<file path="src/rtl/entropy_source_conditioner_pkg.sv">
// Shared constants for the entropy source conditioner: cond_state encoding and parameter defaults.
package entropy_source_conditioner_pkg;

   localparam logic [1:0] COND_STARTUP = 2'd0;
   localparam logic [1:0] COND_RUN     = 2'd1;
   localparam logic [1:0] COND_FAIL    = 2'd2;

   localparam int WORD_W_DEF        = 16;
   localparam int REP_LIMIT_DEF     = 32;
   localparam int APT_WINDOW_DEF    = 64;
   localparam int APT_CUTOFF_DEF    = 52;
   localparam int STARTUP_WORDS_DEF = 4;

endpackage

</file>
<file path="src/rtl/entropy_source_conditioner_health.sv">
// Repetition-count and adaptive-proportion tests on the raw TRNG stream.
// fail_o is combinational on the cycle the offending bit is accepted.
module entropy_health_test
   import entropy_source_conditioner_pkg::*;
#(
   parameter int REP_LIMIT  = REP_LIMIT_DEF,
   parameter int APT_WINDOW = APT_WINDOW_DEF,
   parameter int APT_CUTOFF = APT_CUTOFF_DEF
) (
   input  logic clk,
   input  logic reset,
   input  logic bit_i,
   input  logic valid_i,
   input  logic clear_i,
   output logic fail_o
);

   localparam int REP_W = $clog2(REP_LIMIT + 1);
   localparam int WIN_W = $clog2(APT_WINDOW);
   localparam int ONE_W = $clog2(APT_WINDOW + 1);
   localparam logic [REP_W-1:0] REP_MAX  = REP_W'(REP_LIMIT);
   localparam logic [WIN_W-1:0] WIN_LAST = WIN_W'(APT_WINDOW - 1);
   localparam logic [ONE_W-1:0] ONES_HI  = ONE_W'(APT_CUTOFF);
   localparam logic [ONE_W-1:0] ONES_LO  = ONE_W'(APT_WINDOW - APT_CUTOFF);

   logic [REP_W-1:0] rep_cnt_q, rep_cnt_d;
   logic             prev_bit_q, prev_bit_d;
   logic [WIN_W-1:0] win_cnt_q, win_cnt_d;
   logic [ONE_W-1:0] ones_q, ones_d, ones_inc;
   logic             rep_fail, apt_fail;

   always_comb begin
      rep_cnt_d  = rep_cnt_q;
      prev_bit_d = prev_bit_q;
      win_cnt_d  = win_cnt_q;
      ones_d     = ones_q;
      ones_inc   = ones_q + ONE_W'(bit_i);
      rep_fail   = 1'b0;
      apt_fail   = 1'b0;
      if (clear_i) begin
         rep_cnt_d  = '0;
         prev_bit_d = 1'b0;
         win_cnt_d  = '0;
         ones_d     = '0;
      end else if (valid_i) begin
         prev_bit_d = bit_i;
         // A zero run count marks "no previous bit" after reset or clear.
         if (rep_cnt_q == '0 || bit_i != prev_bit_q)
            rep_cnt_d = REP_W'(1);
         else if (rep_cnt_q != REP_MAX)
            rep_cnt_d = rep_cnt_q + 1'b1;
         rep_fail = (rep_cnt_d == REP_MAX);
         if (win_cnt_q == WIN_LAST) begin
            apt_fail  = (ones_inc > ONES_HI) || (ones_inc < ONES_LO);
            win_cnt_d = '0;
            ones_d    = '0;
         end else begin
            win_cnt_d = win_cnt_q + 1'b1;
            ones_d    = ones_inc;
         end
      end
   end

   always_ff @(posedge clk) begin
      if (reset) begin
         rep_cnt_q  <= '0;
         prev_bit_q <= 1'b0;
         win_cnt_q  <= '0;
         ones_q     <= '0;
      end else begin
         rep_cnt_q  <= rep_cnt_d;
         prev_bit_q <= prev_bit_d;
         win_cnt_q  <= win_cnt_d;
         ones_q     <= ones_d;
      end
   end

   assign fail_o = rep_fail | apt_fail;

endmodule

</file>
<file path="src/rtl/entropy_source_conditioner.sv">
// Health-tested raw bit packer with valid/ready output; optional debias via VON_NEUMANN_DEBIAS_EN.
// state   | meaning
// STARTUP | discard first STARTUP_WORDS words ; RUN | present words ; FAIL | output blocked until clear_fail
module entropy_source_conditioner
   import entropy_source_conditioner_pkg::*;
#(
   parameter int WORD_W        = WORD_W_DEF,
   parameter int REP_LIMIT     = REP_LIMIT_DEF,
   parameter int APT_WINDOW    = APT_WINDOW_DEF,
   parameter int APT_CUTOFF    = APT_CUTOFF_DEF,
   parameter int STARTUP_WORDS = STARTUP_WORDS_DEF
) (
   input  logic              clk,
   input  logic              reset,
   input  logic              raw_bit_in,
   input  logic              raw_bit_valid,
   input  logic              entropy_word_ready,
   input  logic              clear_fail,
   output logic [WORD_W-1:0] entropy_word_out,
   output logic              entropy_word_valid,
   output logic              health_fail,
   output logic [1:0]        cond_state,
   output logic [7:0]        drop_count
);

   localparam int BIT_W = $clog2(WORD_W);
   localparam int SW_W  = $clog2(STARTUP_WORDS + 1);
   localparam logic [BIT_W-1:0] BIT_LAST = BIT_W'(WORD_W - 1);
   localparam logic [SW_W-1:0]  SW_LAST  = SW_W'(STARTUP_WORDS - 1);

   logic [1:0]        state_q, state_d;
   logic [WORD_W-1:0] shift_q, shift_d, word_full;
   logic [WORD_W-1:0] out_q, out_d;
   logic [BIT_W-1:0]  bit_cnt_q, bit_cnt_d;
   logic [SW_W-1:0]   start_cnt_q, start_cnt_d;
   logic              valid_q, valid_d;
   logic [7:0]        drop_q, drop_d;
   logic              bit_acc, hfail, pack_en, pack_bit, word_done;

   assign bit_acc = raw_bit_valid && (state_q != COND_FAIL);

   entropy_health_test #(
      .REP_LIMIT (REP_LIMIT),
      .APT_WINDOW(APT_WINDOW),
      .APT_CUTOFF(APT_CUTOFF)
   ) u_health (
      .clk    (clk),
      .reset  (reset),
      .bit_i  (raw_bit_in),
      .valid_i(bit_acc),
      .clear_i(state_q == COND_FAIL),
      .fail_o (hfail)
   );

`ifdef VON_NEUMANN_DEBIAS_EN
   logic vn_pend_q, vn_pend_d, vn_first_q, vn_first_d;

   always_comb begin
      vn_pend_d  = vn_pend_q;
      vn_first_d = vn_first_q;
      pack_en    = 1'b0;
      pack_bit   = vn_first_q;
      if (state_q == COND_FAIL || hfail) begin
         vn_pend_d = 1'b0;
      end else if (bit_acc) begin
         if (!vn_pend_q) begin
            vn_pend_d  = 1'b1;
            vn_first_d = raw_bit_in;
         end else begin
            // 01 emits 0 and 10 emits 1, i.e. the first bit of an unequal pair.
            vn_pend_d = 1'b0;
            pack_en   = (vn_first_q != raw_bit_in);
         end
      end
   end

   always_ff @(posedge clk) begin
      if (reset) begin
         vn_pend_q  <= 1'b0;
         vn_first_q <= 1'b0;
      end else begin
         vn_pend_q  <= vn_pend_d;
         vn_first_q <= vn_first_d;
      end
   end
`else
   assign pack_en  = bit_acc;
   assign pack_bit = raw_bit_in;
`endif

   assign word_full = {shift_q[WORD_W-2:0], pack_bit};
   assign word_done = pack_en && (bit_cnt_q == BIT_LAST);

   always_comb begin
      state_d     = state_q;
      shift_d     = shift_q;
      bit_cnt_d   = bit_cnt_q;
      start_cnt_d = start_cnt_q;
      out_d       = out_q;
      valid_d     = valid_q;
      drop_d      = drop_q;
      if (valid_q && entropy_word_ready)
         valid_d = 1'b0;
      if (pack_en) begin
         shift_d   = word_full;
         bit_cnt_d = word_done ? '0 : bit_cnt_q + 1'b1;
      end
      case (state_q)
         COND_STARTUP: begin
            if (word_done) begin
               if (start_cnt_q == SW_LAST) begin
                  state_d     = COND_RUN;
                  start_cnt_d = '0;
               end else begin
                  start_cnt_d = start_cnt_q + 1'b1;
               end
            end
         end
         COND_RUN: begin
            if (word_done) begin
               if (!valid_q || entropy_word_ready) begin
                  out_d   = word_full;
                  valid_d = 1'b1;
               end else if (drop_q != 8'hFF) begin
                  drop_d = drop_q + 8'd1;
               end
            end
         end
         default: begin
            shift_d     = '0;
            bit_cnt_d   = '0;
            start_cnt_d = '0;
            out_d       = '0;
            valid_d     = 1'b0;
            if (clear_fail)
               state_d = COND_STARTUP;
         end
      endcase
      // A failure wins over a word completing on the same bit; that word is not a backpressure drop.
      if (hfail && state_q != COND_FAIL) begin
         state_d     = COND_FAIL;
         shift_d     = '0;
         bit_cnt_d   = '0;
         start_cnt_d = '0;
         out_d       = '0;
         valid_d     = 1'b0;
         drop_d      = drop_q;
      end
   end

   always_ff @(posedge clk) begin
      if (reset) begin
         state_q     <= COND_STARTUP;
         shift_q     <= '0;
         bit_cnt_q   <= '0;
         start_cnt_q <= '0;
         out_q       <= '0;
         valid_q     <= 1'b0;
         drop_q      <= '0;
      end else begin
         state_q     <= state_d;
         shift_q     <= shift_d;
         bit_cnt_q   <= bit_cnt_d;
         start_cnt_q <= start_cnt_d;
         out_q       <= out_d;
         valid_q     <= valid_d;
         drop_q      <= drop_d;
      end
   end

   assign entropy_word_out   = out_q;
   assign entropy_word_valid = valid_q;
   assign health_fail        = (state_q == COND_FAIL);
   assign cond_state         = state_q;
   assign drop_count         = drop_q;

endmodule

</file>
<file path="config.mk">
export PLATFORM = ihp-sg13g2
export DESIGN_NAME = entropy_source_conditioner
export DESIGN_NICKNAME = d
export VERILOG_FILES = /design/src/rtl/entropy_source_conditioner_pkg.sv /design/src/rtl/entropy_source_conditioner_health.sv /design/src/rtl/entropy_source_conditioner.sv
export SDC_FILE = /design/constraint.sdc
export NUM_CORES = 1
export LEC_CHECK = 0
export BUFFER_PORTS_ARGS = -buffer_cell sg13g2_buf_2
export CAP_MARGIN = 20
export CORE_MARGIN = 17
export CORE_UTILIZATION = 59
export DETAILED_ROUTE_END_ITERATION = 10
export PLACE_DENSITY_LB_ADDON = 0.2
export SLEW_MARGIN = 20
export SYNTH_ARGS = -nofsm -noshare
export SYNTH_HDL_FRONTEND = slang
export SYNTH_SLANG_ARGS = --single-unit
</file>
<file path="constraint.sdc">
create_clock -name clk -period 1.2 [get_ports clk]
set_input_delay 0.06 -clock clk [delete_from_list [all_inputs] [get_ports clk]]
set_output_delay 0.06 -clock clk [all_outputs]
set_load 0.05 [all_outputs]
</file>
* Word-level counts from Yosys, hierarchy flattened
Index checks and enable logic that the tools add are counted.
Word-level totals: register bits 69, input bits 6, output and inout port bits 28, word-level logic and storage cells 91
Cells by class: add/sub/neg operators 6, $lt $le $gt $ge 2, eq/ne operators 17, mux-type cells 27, bitwise gates (word level) 6, reduce and logical (&&, ||, !) cells 21
Operators with widths (count):
- 16-bit two-way mux | 2
- 16-bit case mux with 2 select lines | 1
- 6-bit two-way mux | 5
- 6-bit by 1-bit adder with 6-bit output, second input constant | 2
- 6-bit == test, second input constant | 2
- 2-bit inequality test, second input constant | 6
- 8-bit by 1-bit adder with 8-bit output, second input constant | 1
- 1-bit two-way mux | 8
- 2-bit two-way mux | 4
- 8-bit inequality test, second input constant | 1
- 4-bit AND reduction | 2
- 7-bit by 1-bit adder with 7-bit output | 1
- 7-bit by 6-bit > comparator with 1-bit output, second input constant | 1
- 7-bit by 4-bit less-than comparator with 1-bit output, second input constant | 1
- 7-bit two-way mux | 1
- 6-bit zero test | 1
- 3-bit two-way mux | 2
- 3-bit inequality test, second input constant | 2
- 6-bit inequality test, second input constant | 1
- 3-bit case mux with 2 select lines | 1
- 2-bit OR reduction | 3
- 1-bit inverter | 5
- 5-bit AND reduction | 1
- 4-bit by 1-bit adder with 4-bit output, second input constant | 1
- other kinds (19) | 24

* Longest topological paths before layout
Gate-level depths: netlist (run 1).
depth after elaboration 12, gate-level depth with buffers 9, gate-level depth less buffers 5

* Cells and area by module
Synthesis (run 1) repeated with hierarchy kept, for this count alone.
Second synthesis, totals: cells, all modules 389, area total of the unflattened synthesis 6341.2 um2
Modules (own cells, without submodules):
- entropy_source_conditioner | instances 1, cells each 242, area an instance 4105.9 um2, sequential area each 2400.5 um2
- entropy_health_test | instances 1, cells each 147, area an instance 2235.2 um2, sequential area each 979.8 um2

* Worst setup path before layout (run 1)
OpenSTA, ideal clock, no wires.
kind register to register, start point reg state_q[1], in the netlist cond_state[1], end point reg drop_q[5], in the netlist drop_count[5], setup time 122 ps, data arrival time 1198 ps, data required time 1078 ps, path slack -120 ps, stages on the path, launching flop included 7, buffers on the path 1, period minus slack after synthesis 1320 ps, cells stage by stage dfrbpq_1 nand2b_1 nand4_1 a21oi_1 buf_1 nor4_1 mux2_1
Between the ends: word-level cells in the longest chain between the ends 8, elaborated cells between the ends (all ways) 13, those cells by class eq/ne (3); mux (4); bitwise (2); reduce/logical (4)
RTL lines:
- start: declaration | line entropy_source_conditioner.sv:31 | logic [1:0] state_q, state_d;
- start signal: assignment | line entropy_source_conditioner.sv:161 | state_q <= state_d;
- 2-bit inequality test | line entropy_source_conditioner.sv:40, entropy_source_conditioner.sv:140
- 1-bit logical AND | line entropy_source_conditioner.sv:40 | assign bit_acc = raw_bit_valid && (state_q != COND_FAIL);
- 1-bit two-way mux | line entropy_source_conditioner_health.sv:45 | end else if (valid_i) begin
- 1-bit two-way mux | line entropy_source_conditioner_health.sv:40 | if (clear_i) begin
- 1-bit OR | line entropy_source_conditioner_health.sv:78 | assign fail_o = rep_fail | apt_fail;
- 1-bit logical AND | line entropy_source_conditioner.sv:140 | if (hfail && state_q != COND_FAIL) begin
- 1-bit inverter (no source line)
- 5-bit AND reduction (no source line) (*)
- end signal: assignment | line entropy_source_conditioner.sv:167 | drop_q <= drop_d;
- end: declaration | line entropy_source_conditioner.sv:37 | logic [7:0] drop_q, drop_d;
Every way passes the cells marked *; elsewhere a longest branch is shown, timed or not. A chain may end at the register's enable or synchronous reset.

* Final worst setup path (run 1)
start point reg u_health.ones_q[0], end point reg start_cnt_q[2]
Between the ends: word-level cells in the longest chain between the ends 9, elaborated cells between the ends (all ways) 10, those cells by class add/sub (1); order compare (2); mux (3); bitwise (1); reduce/logical (3)
RTL lines:
- start: declaration | line entropy_source_conditioner_health.sv:29 | logic [ONE_W-1:0] ones_q, ones_d, ones_inc;
- start signal: assignment | line entropy_source_conditioner_health.sv:74 | ones_q <= ones_d;
- 7-bit by 1-bit adder with 7-bit output (*) | line entropy_source_conditioner_health.sv:37 | ones_inc = ones_q + ONE_W'(bit_i);
- 7-bit by 6-bit > comparator with 1-bit output / 7-bit by 4-bit less-than comparator with 1-bit output (equally long branches) | line entropy_source_conditioner_health.sv:54 | apt_fail = (ones_inc > ONES_HI) || (ones_inc < ONES_LO);
- 1-bit logical OR (*) | line entropy_source_conditioner_health.sv:54
- 1-bit two-way mux (*) | line entropy_source_conditioner_health.sv:53 | if (win_cnt_q == WIN_LAST) begin
- 1-bit two-way mux (*) | line entropy_source_conditioner_health.sv:45
- 1-bit two-way mux (*) | line entropy_source_conditioner_health.sv:40
- 1-bit OR (*) | line entropy_source_conditioner_health.sv:78
- 1-bit logical AND (*) | line entropy_source_conditioner.sv:140
- 2-bit OR reduction (no source line) (*)
- end signal: assignment | line entropy_source_conditioner.sv:164 | start_cnt_q <= start_cnt_d;
- end: declaration | line entropy_source_conditioner.sv:35 | logic [SW_W-1:0] start_cnt_q, start_cnt_d;
Marked as above.

==> flow_summary_export.csv, run 1 <==
group,metric,value,unit
cells_and_area,area_delta_synth_final,34.39,%
global_route,track_usage,8.013,%
run,maxCapViolCount,0,
placement,port_buffers,33,
critical_path,startpoint_type,"flip-flop",
sta,rsz0062_at_grt,"yes",
clocking,clock_latency,340,ps
synth,ys.flop_type,"dfrbpq_1",
route,antenna_left,0,
synth,yosys_warnings,1,
power,power,5.138,mW
sta,fmax,804.6,MHz
route,num_vias,3183,
critical_path,cpMaxStageDelayCell,"or4_1",
critical_path,crit_required,1400,ps
clocking,cts-root-buf,"buf_4",
synth,post-synth-top-area-fraction,53.61,%
route,vias_per_cell,5.574,
die,die_y,137.4,microns
critical_path,crit_type,"flip-flop to flip-flop",
route,firstDrtPassIters,5,
outcome,violations,"fanout limit, setup timing",
cells_and_area,final-seq-area,3393,sq um
cells_and_area,antenna_cells,0,
placement,place.gp.congestion,0.5036,
power,p_switching,0.8248,mW
synth,synth_top_area_cell,"dfrbpq_1",
power,p_int,4.313,mW
die,ioPinCount,34,
cells_and_area,n_fill_cell,333,
critical_path,r2r-start,"u_health.ones_q[0]$_SDFFE_PP0P_",
sta,clock-skew-final,3.680,ps
sta,layout_setup_ws,-42.79,ps
cells_and_area,drive_above_1_share,22.24,%
critical_path,critPathMaxFanout,7,
cells_and_area,fin_nets,564,
die,core,10100,sq um
cells_and_area,fin_cells,571,
global_route,grt_max_degree,17,
synth,synthesis.area,6305,sq um
synth,yosys-top-cells-area,"dfrbpq_1, a21oi_1, nand2_1",
cells_and_area,multi_input_area,2872,sq um
critical_path,end_kind,"flip-flop",
placement,place_ws,-94.21,ps
route,routed_wl,12.28,mm
critical_path,critPathBufInv,2,
clocking,cts_buffer_depth,2,
worst_hold_path,hold_path_class,"input port to flip-flop",
critical_path,cpMostUsedCell,"buf_8",
placement,place_area,7343,sq um
power,power_frac_seq,61.4,%
global_route,grt_pass1_vias,3053,
worst_hold_path,min_path_cells,3,
sta,maxSlewHeadroom,90.27,%
clocking,tritoncts,"built",
sta,finalCritPeriodShare,103.6,%
die,dieArea,18870,sq um
route,drt-initial-drc-count,246,
power,ir_drop,7.855,mV
route,detail_route.wl_per_cell,21.50,microns
clocking,htreeDepth,4,
critical_path,crit_family,"simple AND/OR/NAND/NOR gates",
synth,seq_area_frac_synth,53.61,%
critical_path,rrSetupSlack,-40,ps
synth,synth.most_common_cell,"dfrbpq_1",
synth,syn_inst,383,
sta,fin_crit,1243,ps
global_route,grt.overflow.total,0,
synth,syn-mean-instance-area,16.46,sq um
outcome,status,"complete, but fails checks",
critical_path,cp_slowest_stage_delay,240,ps
power,pwr_density_cell,606.4,nW/um^2
clocking,cts.sinks,69,
sta,worstMarginPinSlew,244.1,ps
synth,ys_seq_elements,69,
worst_hold_path,holdCritStartpoint,"reset",
placement,placed_cells,522,
die,start_util,62.46,%
synth,synth_common_cells,"dfrbpq_1, nand2_1, a21oi_1, nor2_1, and2_1",
die,taps,0,
sta,hold_viol_final,0,
critical_path,crit_arrival,1440,ps
route,route.detailed.drc,0,
sta,setup-violations-final,24,
power,p_sw_share,16.05,%
clocking,path_clk_slew,30,ps
power,combinationalPowerShare,4.6,%
critical_path,worst_r2r_path_depth,7,
worst_hold_path,hold_path_end,"drop_count[2]$_SDFFE_PP0P_",
global_route,grt_pass1_wl,17.54,mm
sta,slew_violations,0,
cells_and_area,fin_area,8473,sq um
die,die_x,137.4,microns
clocking,cts_buffers,17,
synth,synthDistinctLibCells,32,
power,p_clk_share,34.0,%
critical_path,crit_chain,"or3_1 -> a22oi_1 -> a21oi_2 -> or4_1 -> buf_8 -> buf_8 -> nor3_2",
critical_path,rr_endpoint,"start_cnt_q[2]$_SDFFE_PP0P_",
global_route,antenna_found_initial,0,
die,fp-row-count,26,
placement,dpl.hpwl,7.957,mm
power,p_leak,168.9,nW
sta,drv_fanout,1,
worst register-to-register path, delay by kind of cell (launching register included):
kind / cells / stage delay (ps)
AOI/OAI and AO/OA: 2 / 230
buffers and inverters: 2 / 210
DFF: 1 / 190
and+or+nand+nor: 3 / 480
power by group through the flow:
stage          Sequential [mW]  Clock [mW]  Combinational [mW]
3_3_place_gp              3.19           0               0.167
4_1_cts                   3.15        1.75               0.177
3_5_place_dp              3.19           0               0.172
6_report                  3.16        1.75               0.236
2_1_floorplan             3.19           0               0.124
5_1_grt                   3.16        1.87               0.259
flip-flops by register name, summed over array words and instances (netlist names):
register and count:
drop_count 8, shift_q 15, u_health.prev_bit_q 1, u_health.ones_q 7, u_health.rep_cnt_q 6, cond_state 2
entropy_word_valid 1, start_cnt_q 3, bit_cnt_q 4, u_health.win_cnt_q 6, entropy_word_out 16
cell families (layout without fill, tap and decap cells):
kind of cell    count (synthesis)  in the layout  share of synthesized area (%)
compound gates                 65             65                          9.666
mux                             7              7                          2.014
other cells                     1             69                         0.1151
flops                          69             69                          53.61
xor+xnor                       13             13                          2.993
simple gates                  194            194                          26.85
buf+inv                        34            154                          4.748
metal layers:
metal,wire [microns],track usage (%)
Metal5,0,0
Metal3,4676,11.52
Metal2,7220,21.74
Metal4,379,0.1224
worst max-delay path by stage:
stage / from / to / slack (ps) / cells after the start
after floorplan: drop_count[3]$_SDFFE_PP0P_ / drop_count[6]$_SDFFE_PP0P_ / 5 / 5
after global placement: u_health.ones_q[4]$_SDFFE_PP0P_ / drop_count[3]$_SDFFE_PP0P_ / 20 / 6
after detailed placement: bit_cnt_q[3]$_SDFFE_PP0P_ / drop_count[3]$_SDFFE_PP0P_ / -90 / 5
after CTS: bit_cnt_q[2]$_SDFFE_PP0P_ / drop_count[6]$_SDFFE_PP0P_ / -30 / 6
after global routing: u_health.ones_q[0]$_SDFFE_PP0P_ / u_health.ones_q[2]$_SDFFE_PP0P_ / -120 / 13
final: u_health.ones_q[0]$_SDFFE_PP0P_ / start_cnt_q[2]$_SDFFE_PP0P_ / -40 / 7
stage by stage:
step | util, % | hold slack, ps | TNS (ps)
floorplan | - | 230.4 | 0
global placement | 72.74 | 268.3 | 0
detailed placement | 72.74 | 282.9 | -308.8
CTS | 78.02 | 0.4551 | -116.4
global route | 83.93 | 1.969 | -2778
finish | 83.93 | 11.38 | -289.3
area by class of cell:
| class | instances | share of cell area, % |
|---|---|---|
| tie cells | 69 | 5.910 |
| inverters | 13 | 0.8351 |
| repair buffers | 109 | 13.64 |
| clock buffers | 21 | 4.968 |
| multi-input cells | 279 | 33.90 |
| flip-flops and latches | 69 | 40.04 |
| clock inverters | 11 | 0.7066 |
layout by cell type (no fill, tap or decap), types with 6 or more instances in the layout:
cell type,instances
a21oi_2,18
xor2_1,8
nor2b_1,12
dfrbpq_2,7
and2_1,20
nor3_1,8
buf_2,41
a22oi_1,6
mux2_1,7
nand2_1,50
nor4_2,6
buf_1,57
nor2_2,16
nand4_1,7
inv_1,24
a21oi_1,29
buf_8,22
o21ai_1,10
dfrbpq_1,62
nand3_1,13
tiehi,69
nor2_1,31
repair_timing:
item,CTS,global route
endpoints found under the setup margin,16,50
hold buffers,2,0
gates resized for setup,2,72
endpoints found under the hold margin,5,0
pin swaps,3,23
setup buffers,2,14
Note: power is estimated with default switching activity, not from simulation.
==> inputs of run 2 (changes only) <==
TNS_END_PERCENT = 5   (was default)
==> run 2 against run 1 <==
Against the previous run: the flow still finishes with violations (fanout limit, setup timing); hold slack gained 83 ps; sequential share of layout area grew 2.3 points; wire length shrank 13%; final cell count shrank 3.3%; count of clock-buffer cells in the layout shrank 4; setup slack gained 19 ps; maximum frequency grew 1.5%; first-iteration DRC count shrank 15%; combinational power shrank 15%; final area shrank 5.4%; critical path depth shrank 2; non-clock buffer count shrank 15; critical endpoint is now drop_count[5]$_SDFFE_PP0P_; highest routed layer is now Metal5.
==> flow_summary_export.csv, run 2 (same netlist as run 1, synthesis figures left out) <==
group,metric,value,unit
route,num_vias,2968,
placement,placed_cells,521,
clocking,cts.sinks,69,
global_route,grt_pass1_wl,17.57,mm
critical_path,crit_type,"flip-flop to flip-flop",
cells_and_area,multi_input_area,2720,sq um
die,fp-row-count,26,
power,power,5.035,mW
die,dieArea,18870,sq um
cells_and_area,fin_cells,552,
placement,place_area,7395,sq um
sta,fin_crit,1224,ps
global_route,grt.overflow.total,0,
sta,rsz0062_at_grt,"yes",
cells_and_area,final-seq-area,3389,sq um
cells_and_area,final_common_cell,"tiehi",
sta,slew_violations,0,
sta,drv_fanout,1,
cells_and_area,fin_area,8012,sq um
route,antenna_left,0,
sta,layout_setup_ws,-23.87,ps
cells_and_area,final_cell_mix,"tiehi, dfrbpq_1, nand2_1",
route,firstDrtPassIters,4,
die,die_x,137.4,microns
die,start_util,62.46,%
global_route,track_usage,8.002,%
power,p_leak,176.7,nW
clocking,tritoncts,"built",
cells_and_area,antenna_cells,0,
global_route,antenna_found_initial,0,
run,maxCapViolCount,0,
sta,clock-skew-final,4.497,ps
outcome,status,"complete, but fails checks",
clocking,cts_buffer_depth,2,
cells_and_area,largest_reg_flops,16,
route,detail_route.wl_per_cell,19.28,microns
sta,setup-violations-final,3,
clocking,clock_latency,330,ps
sta,whs,94.56,ps
power,pwr_density_cell,628.5,nW/um^2
clocking,path_clk_slew,30,ps
placement,dpl.hpwl,7.815,mm
outcome,violations,"fanout limit, setup timing",
die,die_y,137.4,microns
cells_and_area,drive_above_1_share,15.94,%
clocking,cts_buffers,17,
critical_path,crit_required,1420,ps
power,ir_drop,8.006,mV
critical_path,end_kind,"flip-flop",
placement,place.gp.congestion,0.5017,
route,vias_per_cell,5.377,
route,routed_wl,10.65,mm
sta,fmax,817.1,MHz
cells_and_area,fin_nets,549,
critical_path,startpoint_type,"flip-flop",
clocking,cts-root-buf,"buf_4",
global_route,grt_max_degree,17,
clocking,htreeDepth,4,
die,core,10100,sq um
sta,hold_viol_final,0,
die,ioPinCount,34,
cells_and_area,area_delta_synth_final,27.08,%
critical_path,cp_slowest_stage_delay,250,ps
worst_hold_path,hold_path_class,"input port to flip-flop",
sta,finalCritPeriodShare,102.0,%
cells_and_area,n_fill_cell,430,
critical_path,crit_arrival,1440,ps
sta,worstMarginPinSlew,237.9,ps
route,drt-initial-drc-count,209,
die,taps,0,
sta,maxSlewHeadroom,90.51,%
route,route.detailed.drc,0,
placement,port_buffers,33,
critical_path,cpMaxStageDelayCell,"nor4_2",
critical_path,crit_chain,"nand4_1 -> nor4_2 -> nand2_2 -> nor4_1 -> mux2_1",
global_route,grt_pass1_vias,2919,
critical_path,critPathMaxFanout,5,
-- run 2: changes by cell type in the layout (fill, tap and decap cells not counted), sizes merged --
cell and delta:
buf -20, dlygate4sd3 +1
-- run 2: layout make-up --
cell class	count	share of cell area, %
sequential	69	42.30
multi-input combinational	279	33.94
timing repair buffer	94	10.98
tie	69	6.250
clock buffer	17	4.891
inverter	13	0.8832
clock inverter	11	0.7473
-- run 2: layer usage --
| layer | vias up | GRT usage (%) | wire (microns) |
|---|---|---|---|
| Metal5 | - | 0 | 6 |
| Metal4 | 3 | 0 | 276 |
| Metal3 | 66 | 10.95 | 4088 |
| Metal2 | 1285 | 22.58 | 6274 |
| Metal1 | 1614 | - | - |
-- run 2: power breakdown --
group	internal (mW)	switching (mW)	total, mW
sequential	3.15	0.0112	3.16
clock	1.03	0.648	1.68
combinational	0.0771	0.123	0.201
-- run 2: timing repair --
action / CTS / global route
setup endpoints to repair: 3 / 54
gates resized for setup: 0 / 25
hold buffers: 3 / 0
endpoints found under the hold margin: 6 / 0
gates cloned: 0 / 0
pin swaps: 1 / 2
setup buffers: 0 / 1
-- run 2: metrics by stage --
step	util (%)	TNS [ps]	setup WS, ps
floorplan	-	-14.81	-14.81
finish	79.37	-56.95	-23.87
global route	79.37	-1478	-82.19
global placement	73.26	0	31.23
detailed placement	73.26	-20.02	-11.05
CTS	78.15	-16.04	-10.56
-- run 2: path summary, 6_finish.rpt --
| kind | startpoint | to | slack (ps) | depth (start not counted) |
|---|---|---|---|---|
| setup reg to reg | bit_cnt_q[3]$_SDFFE_PP0P_ | drop_count[5]$_SDFFE_PP0P_ | -20 | 5 |
| hold reg to reg | start_cnt_q[2]$_SDFFE_PP0P_ | start_cnt_q[2]$_SDFFE_PP0P_ | 290 | 2 |
| hold / removal | raw_bit_valid | entropy_word_valid$_SDFF_PP0_ | 90 | 4 |
| setup / recovery | bit_cnt_q[3]$_SDFFE_PP0P_ | drop_count[5]$_SDFFE_PP0P_ | -20 | 5 |
-- run 2: worst max-delay path, delay by kind of cell, from the launching register on --
family,cells,cell delay [ps]
flip-flops,1,190
multiplexers,1,200
AND/OR/NAND/NOR,4,720
==> inputs of run 3 (changes only) <==
ABC_AREA = 1   (was default)
SYNTH_HIERARCHICAL = 1   (was default)
==> run 3 against run 2 <==
Against the previous run: the run still ends with fanout limit, setup timing unresolved; hold slack got worse by 43 ps; die area increased by 0.78%; count of clock-buffer cells in the layout did not move; first-iteration DRC count increased by 21%; maximum frequency shrank 24%; final area grew 5.1%; critical endpoint is now drop_count[4]$_SDFFE_PP0P_; largest power group unchanged.
==> flow_summary_export.csv, run 3 <==
group,metric,value,unit
sta,setup-violations-final,49,
cells_and_area,largest_reg_flops,16,
critical_path,crit_type,"flip-flop to flip-flop",
route,drt-initial-drc-count,252,
clocking,clock_latency,330,ps
critical_path,cpMaxStageDelayCell,"dfrbpq_2",
die,start_util,62.81,%
sta,whs,51.41,ps
critical_path,startpoint_type,"flip-flop",
cells_and_area,fin_cells,626,
global_route,grt_pass1_wl,18.99,mm
critical_path,crit_required,1410,ps
worst_hold_path,hold_path_class,"input port to flip-flop",
die,die_y,137.9,microns
critical_path,endpoint,"drop_count[4]$_SDFFE_PP0P_",
die,die_x,137.9,microns
synth,synthXorXnorAreaFrac,1.823,%
placement,placed_cells,591,
synth,post-synth-top-area-fraction,53.06,%
synth,yosys_warnings,4,
sta,hold_viol_final,0,
outcome,violations,"fanout limit, setup timing",
sta,rsz0062_at_grt,"yes",
critical_path,critPathBufInv,3,
clocking,tritoncts,"built",
clocking,cts_buffer_depth,2,
route,num_vias,3280,
power,combinationalPowerShare,4.8,%
synth,syn_inst,413,
clocking,cts-root-buf,"buf_4",
route,detail_route.wl_per_cell,18.12,microns
run,maxCapViolCount,0,
sta,slew_violations,0,
route,firstDrtPassIters,4,
critical_path,cpMostUsedCell,"nand2_1",
route,routed_wl,11.34,mm
power,p_int,4.276,mW
route,antenna_left,0,
synth,synthMuxAreaShare,0,%
power,p_clk_share,32.9,%
clocking,cts_buffers,17,
sta,clock-skew-final,4.751,ps
synth,synth_common_cells,"nand2_1, dfrbpq_1, a21oi_1",
sta,worstMarginPinSlew,214.0,ps
critical_path,crit_chain,"inv_1 -> buf_1 -> nor2_2 -> nor2_1 -> nor2_1 -> nand2_1 -> nand2_1 -> nand2_1 -> nand3_1 -> nand2_2 -> a21oi_2 -> buf_1 -> nor2_2 -> nor2b_2 -> nand3_1 -> a21oi_2",
global_route,grt_pass1_vias,3291,
sta,layout_setup_ws,-416.7,ps
synth,yosys.area_share.simple,28.42,%
cells_and_area,multi_input_area,2780,sq um
global_route,antenna_found_initial,0,
synth,synth_comb_area_leader,"simple AND/OR/NAND/NOR gates",
sta,finalCritPeriodShare,134.7,%
critical_path,r2r-start,"u_health/ones_q[1]$_SDFFE_PP0P_",
cells_and_area,final_common_cell,"buf_1",
sta,maxSlewHeadroom,91.47,%
critical_path,rr_endpoint,"drop_count[4]$_SDFFE_PP0P_",
power,p_leak,163.9,nW
global_route,track_usage,8.556,%
synth,ys.flop_type,"dfrbpq_1",
die,ioPinCount,34,
cells_and_area,area_delta_synth_final,32.21,%
critical_path,startpoint,"u_health/ones_q[1]$_SDFFE_PP0P_",
global_route,grt.overflow.total,0,
critical_path,cp_slowest_stage_delay,190,ps
synth,synthesis.area,6370,sq um
global_route,grt_max_degree,17,
power,p_switching,0.8062,mW
route,route.detailed.drc,0,
critical_path,crit_arrival,1820,ps
critical_path,crit_family,"simple AND/OR/NAND/NOR gates",
placement,port_buffers,33,
clocking,htreeDepth,4,
cells_and_area,antenna_cells,0,
placement,place.gp.congestion,0.4649,
synth,syn-mean-instance-area,15.42,sq um
power,power_frac_seq,62.3,%
synth,synthDistinctLibCells,27,
critical_path,crit_cells,16,
outcome,status,"complete, but fails checks",
placement,place_ws,-439.8,ps
cells_and_area,fin_nets,623,
placement,dpl.hpwl,8.660,mm
die,fp-row-count,26,
power,p_sw_share,15.86,%
critical_path,rrSetupSlack,-420,ps
cells_and_area,n_fill_cell,370,
sta,drv_fanout,1,
die,taps,0,
critical_path,critPathMaxFanout,5,
synth,synth_top_area_cell,"dfrbpq_1",
cells_and_area,drive_above_1_share,20.29,%
synth,synth_compound_area_share,11.73,%
critical_path,worst_r2r_path_depth,16,
route,vias_per_cell,5.240,
power,pwr_density_cell,603.5,nW/um^2
clocking,cts.sinks,69,
sta,fmax,618.5,MHz
clocking,path_clk_slew,30,ps
die,core,10140,sq um
cells_and_area,final_cell_mix,"buf_1, nand2_1, tiehi",
power,ir_drop,5.512,mV
synth,synth.most_common_cell,"nand2_1",
sta,tns,-16830,ps
synth,yosys-top-cells-area,"dfrbpq_1, nand2_1, a21oi_1",
critical_path,end_kind,"flip-flop",
die,dieArea,19020,sq um
synth,ys_seq_elements,69,
cells_and_area,final-seq-area,3387,sq um
power,power,5.083,mW
synth,seq_area_frac_synth,53.06,%
sta,fin_crit,1617,ps
run 3: changes by cell type after synthesis, moves of 5 or more:
cell      change
nand2_1      +31
nand3_1      +27
and2_1       -19
inv_1        +18
nor2_1       -17
a21oi_2      +11
nand2_2      +11
xor2_1        -8
mux2_1        -7
nand2b_1      +7
nor4_1        -7
a22oi_1       -6
and3_1        -5
and4_1        -5
run 3: final cells by class:
| cell class | count | share of cell area [%] |
|---|---|---|
| sequential | 69 | 40.22 |
| multi-input combinational | 297 | 33.00 |
| timing repair buffer | 131 | 13.25 |
| tie | 69 | 5.946 |
| clock buffer | 17 | 4.653 |
| inverter | 32 | 2.219 |
| clock inverter | 11 | 0.7109 |
run 3: worst register-to-register path, delay by kind of cell (launching register included):
kind	cells	stage delay, ps
AND/OR/NAND/NOR	11	870
buffers and inverters	3	250
flip-flops	1	190
AO/OA/AOI/OAI	2	190
run 3: kinds of logic after synthesis:
family,count (synthesis)
compound gates,75
buf+inv,45
other cells,2
flops,69
simple gates,214
xor+xnor,8
run 3: timing repair:
action                                 CTS  global route
gates resized for setup                 20             9
pin swaps                               13            10
setup buffers                            3             2
endpoints found under the hold margin    3             0
setup endpoints to repair               49            60
hold buffers                             2             0
run 3: power groups by stage:
stage | combinational [mW] | sequential (mW) | clock, mW
2_1_floorplan | 0.145 | 3.20 | 0
3_3_place_gp | 0.210 | 3.20 | 0
3_5_place_dp | 0.218 | 3.20 | 0
4_1_cts | 0.231 | 3.17 | 1.71
5_1_grt | 0.273 | 3.17 | 1.81
6_report | 0.242 | 3.17 | 1.67
run 3: how the worst min path moves through the flow:
stage	startpoint	to	slack, ps	cells past startpoint
final	raw_bit_in	entropy_word_out[0]$_SDFFE_PP0P_	50	4
after global routing	raw_bit_in	entropy_word_out[0]$_SDFFE_PP0P_	50	4
after CTS	raw_bit_in	entropy_word_out[0]$_SDFFE_PP0P_	30	4
after detailed placement	start_cnt_q[2]$_SDFFE_PP0P_	start_cnt_q[2]$_SDFFE_PP0P_	270	1
after global placement	start_cnt_q[2]$_SDFFE_PP0P_	start_cnt_q[2]$_SDFFE_PP0P_	270	1
after floorplan	reset	cond_state[1]$_SDFFE_PP0P_	110	1
run 3: routing by layer:
layer | track usage (%) | up-vias | routed length [microns]
Metal2 | 24.26 | 1443 | 6610
Metal4 | 0.02435 | 0 | 380
Metal1 | - | 1766 | -
Metal5 | 0 | - | 0
Metal3 | 11.61 | 71 | 4351
run 3: per-stage QoR:
stage               area, sq um  util, %
floorplan                  6967        -
global placement           7773    76.64
detailed placement         7773    76.64
CTS                        8379    82.61
global route               8422    83.04
finish                     8422    83.04
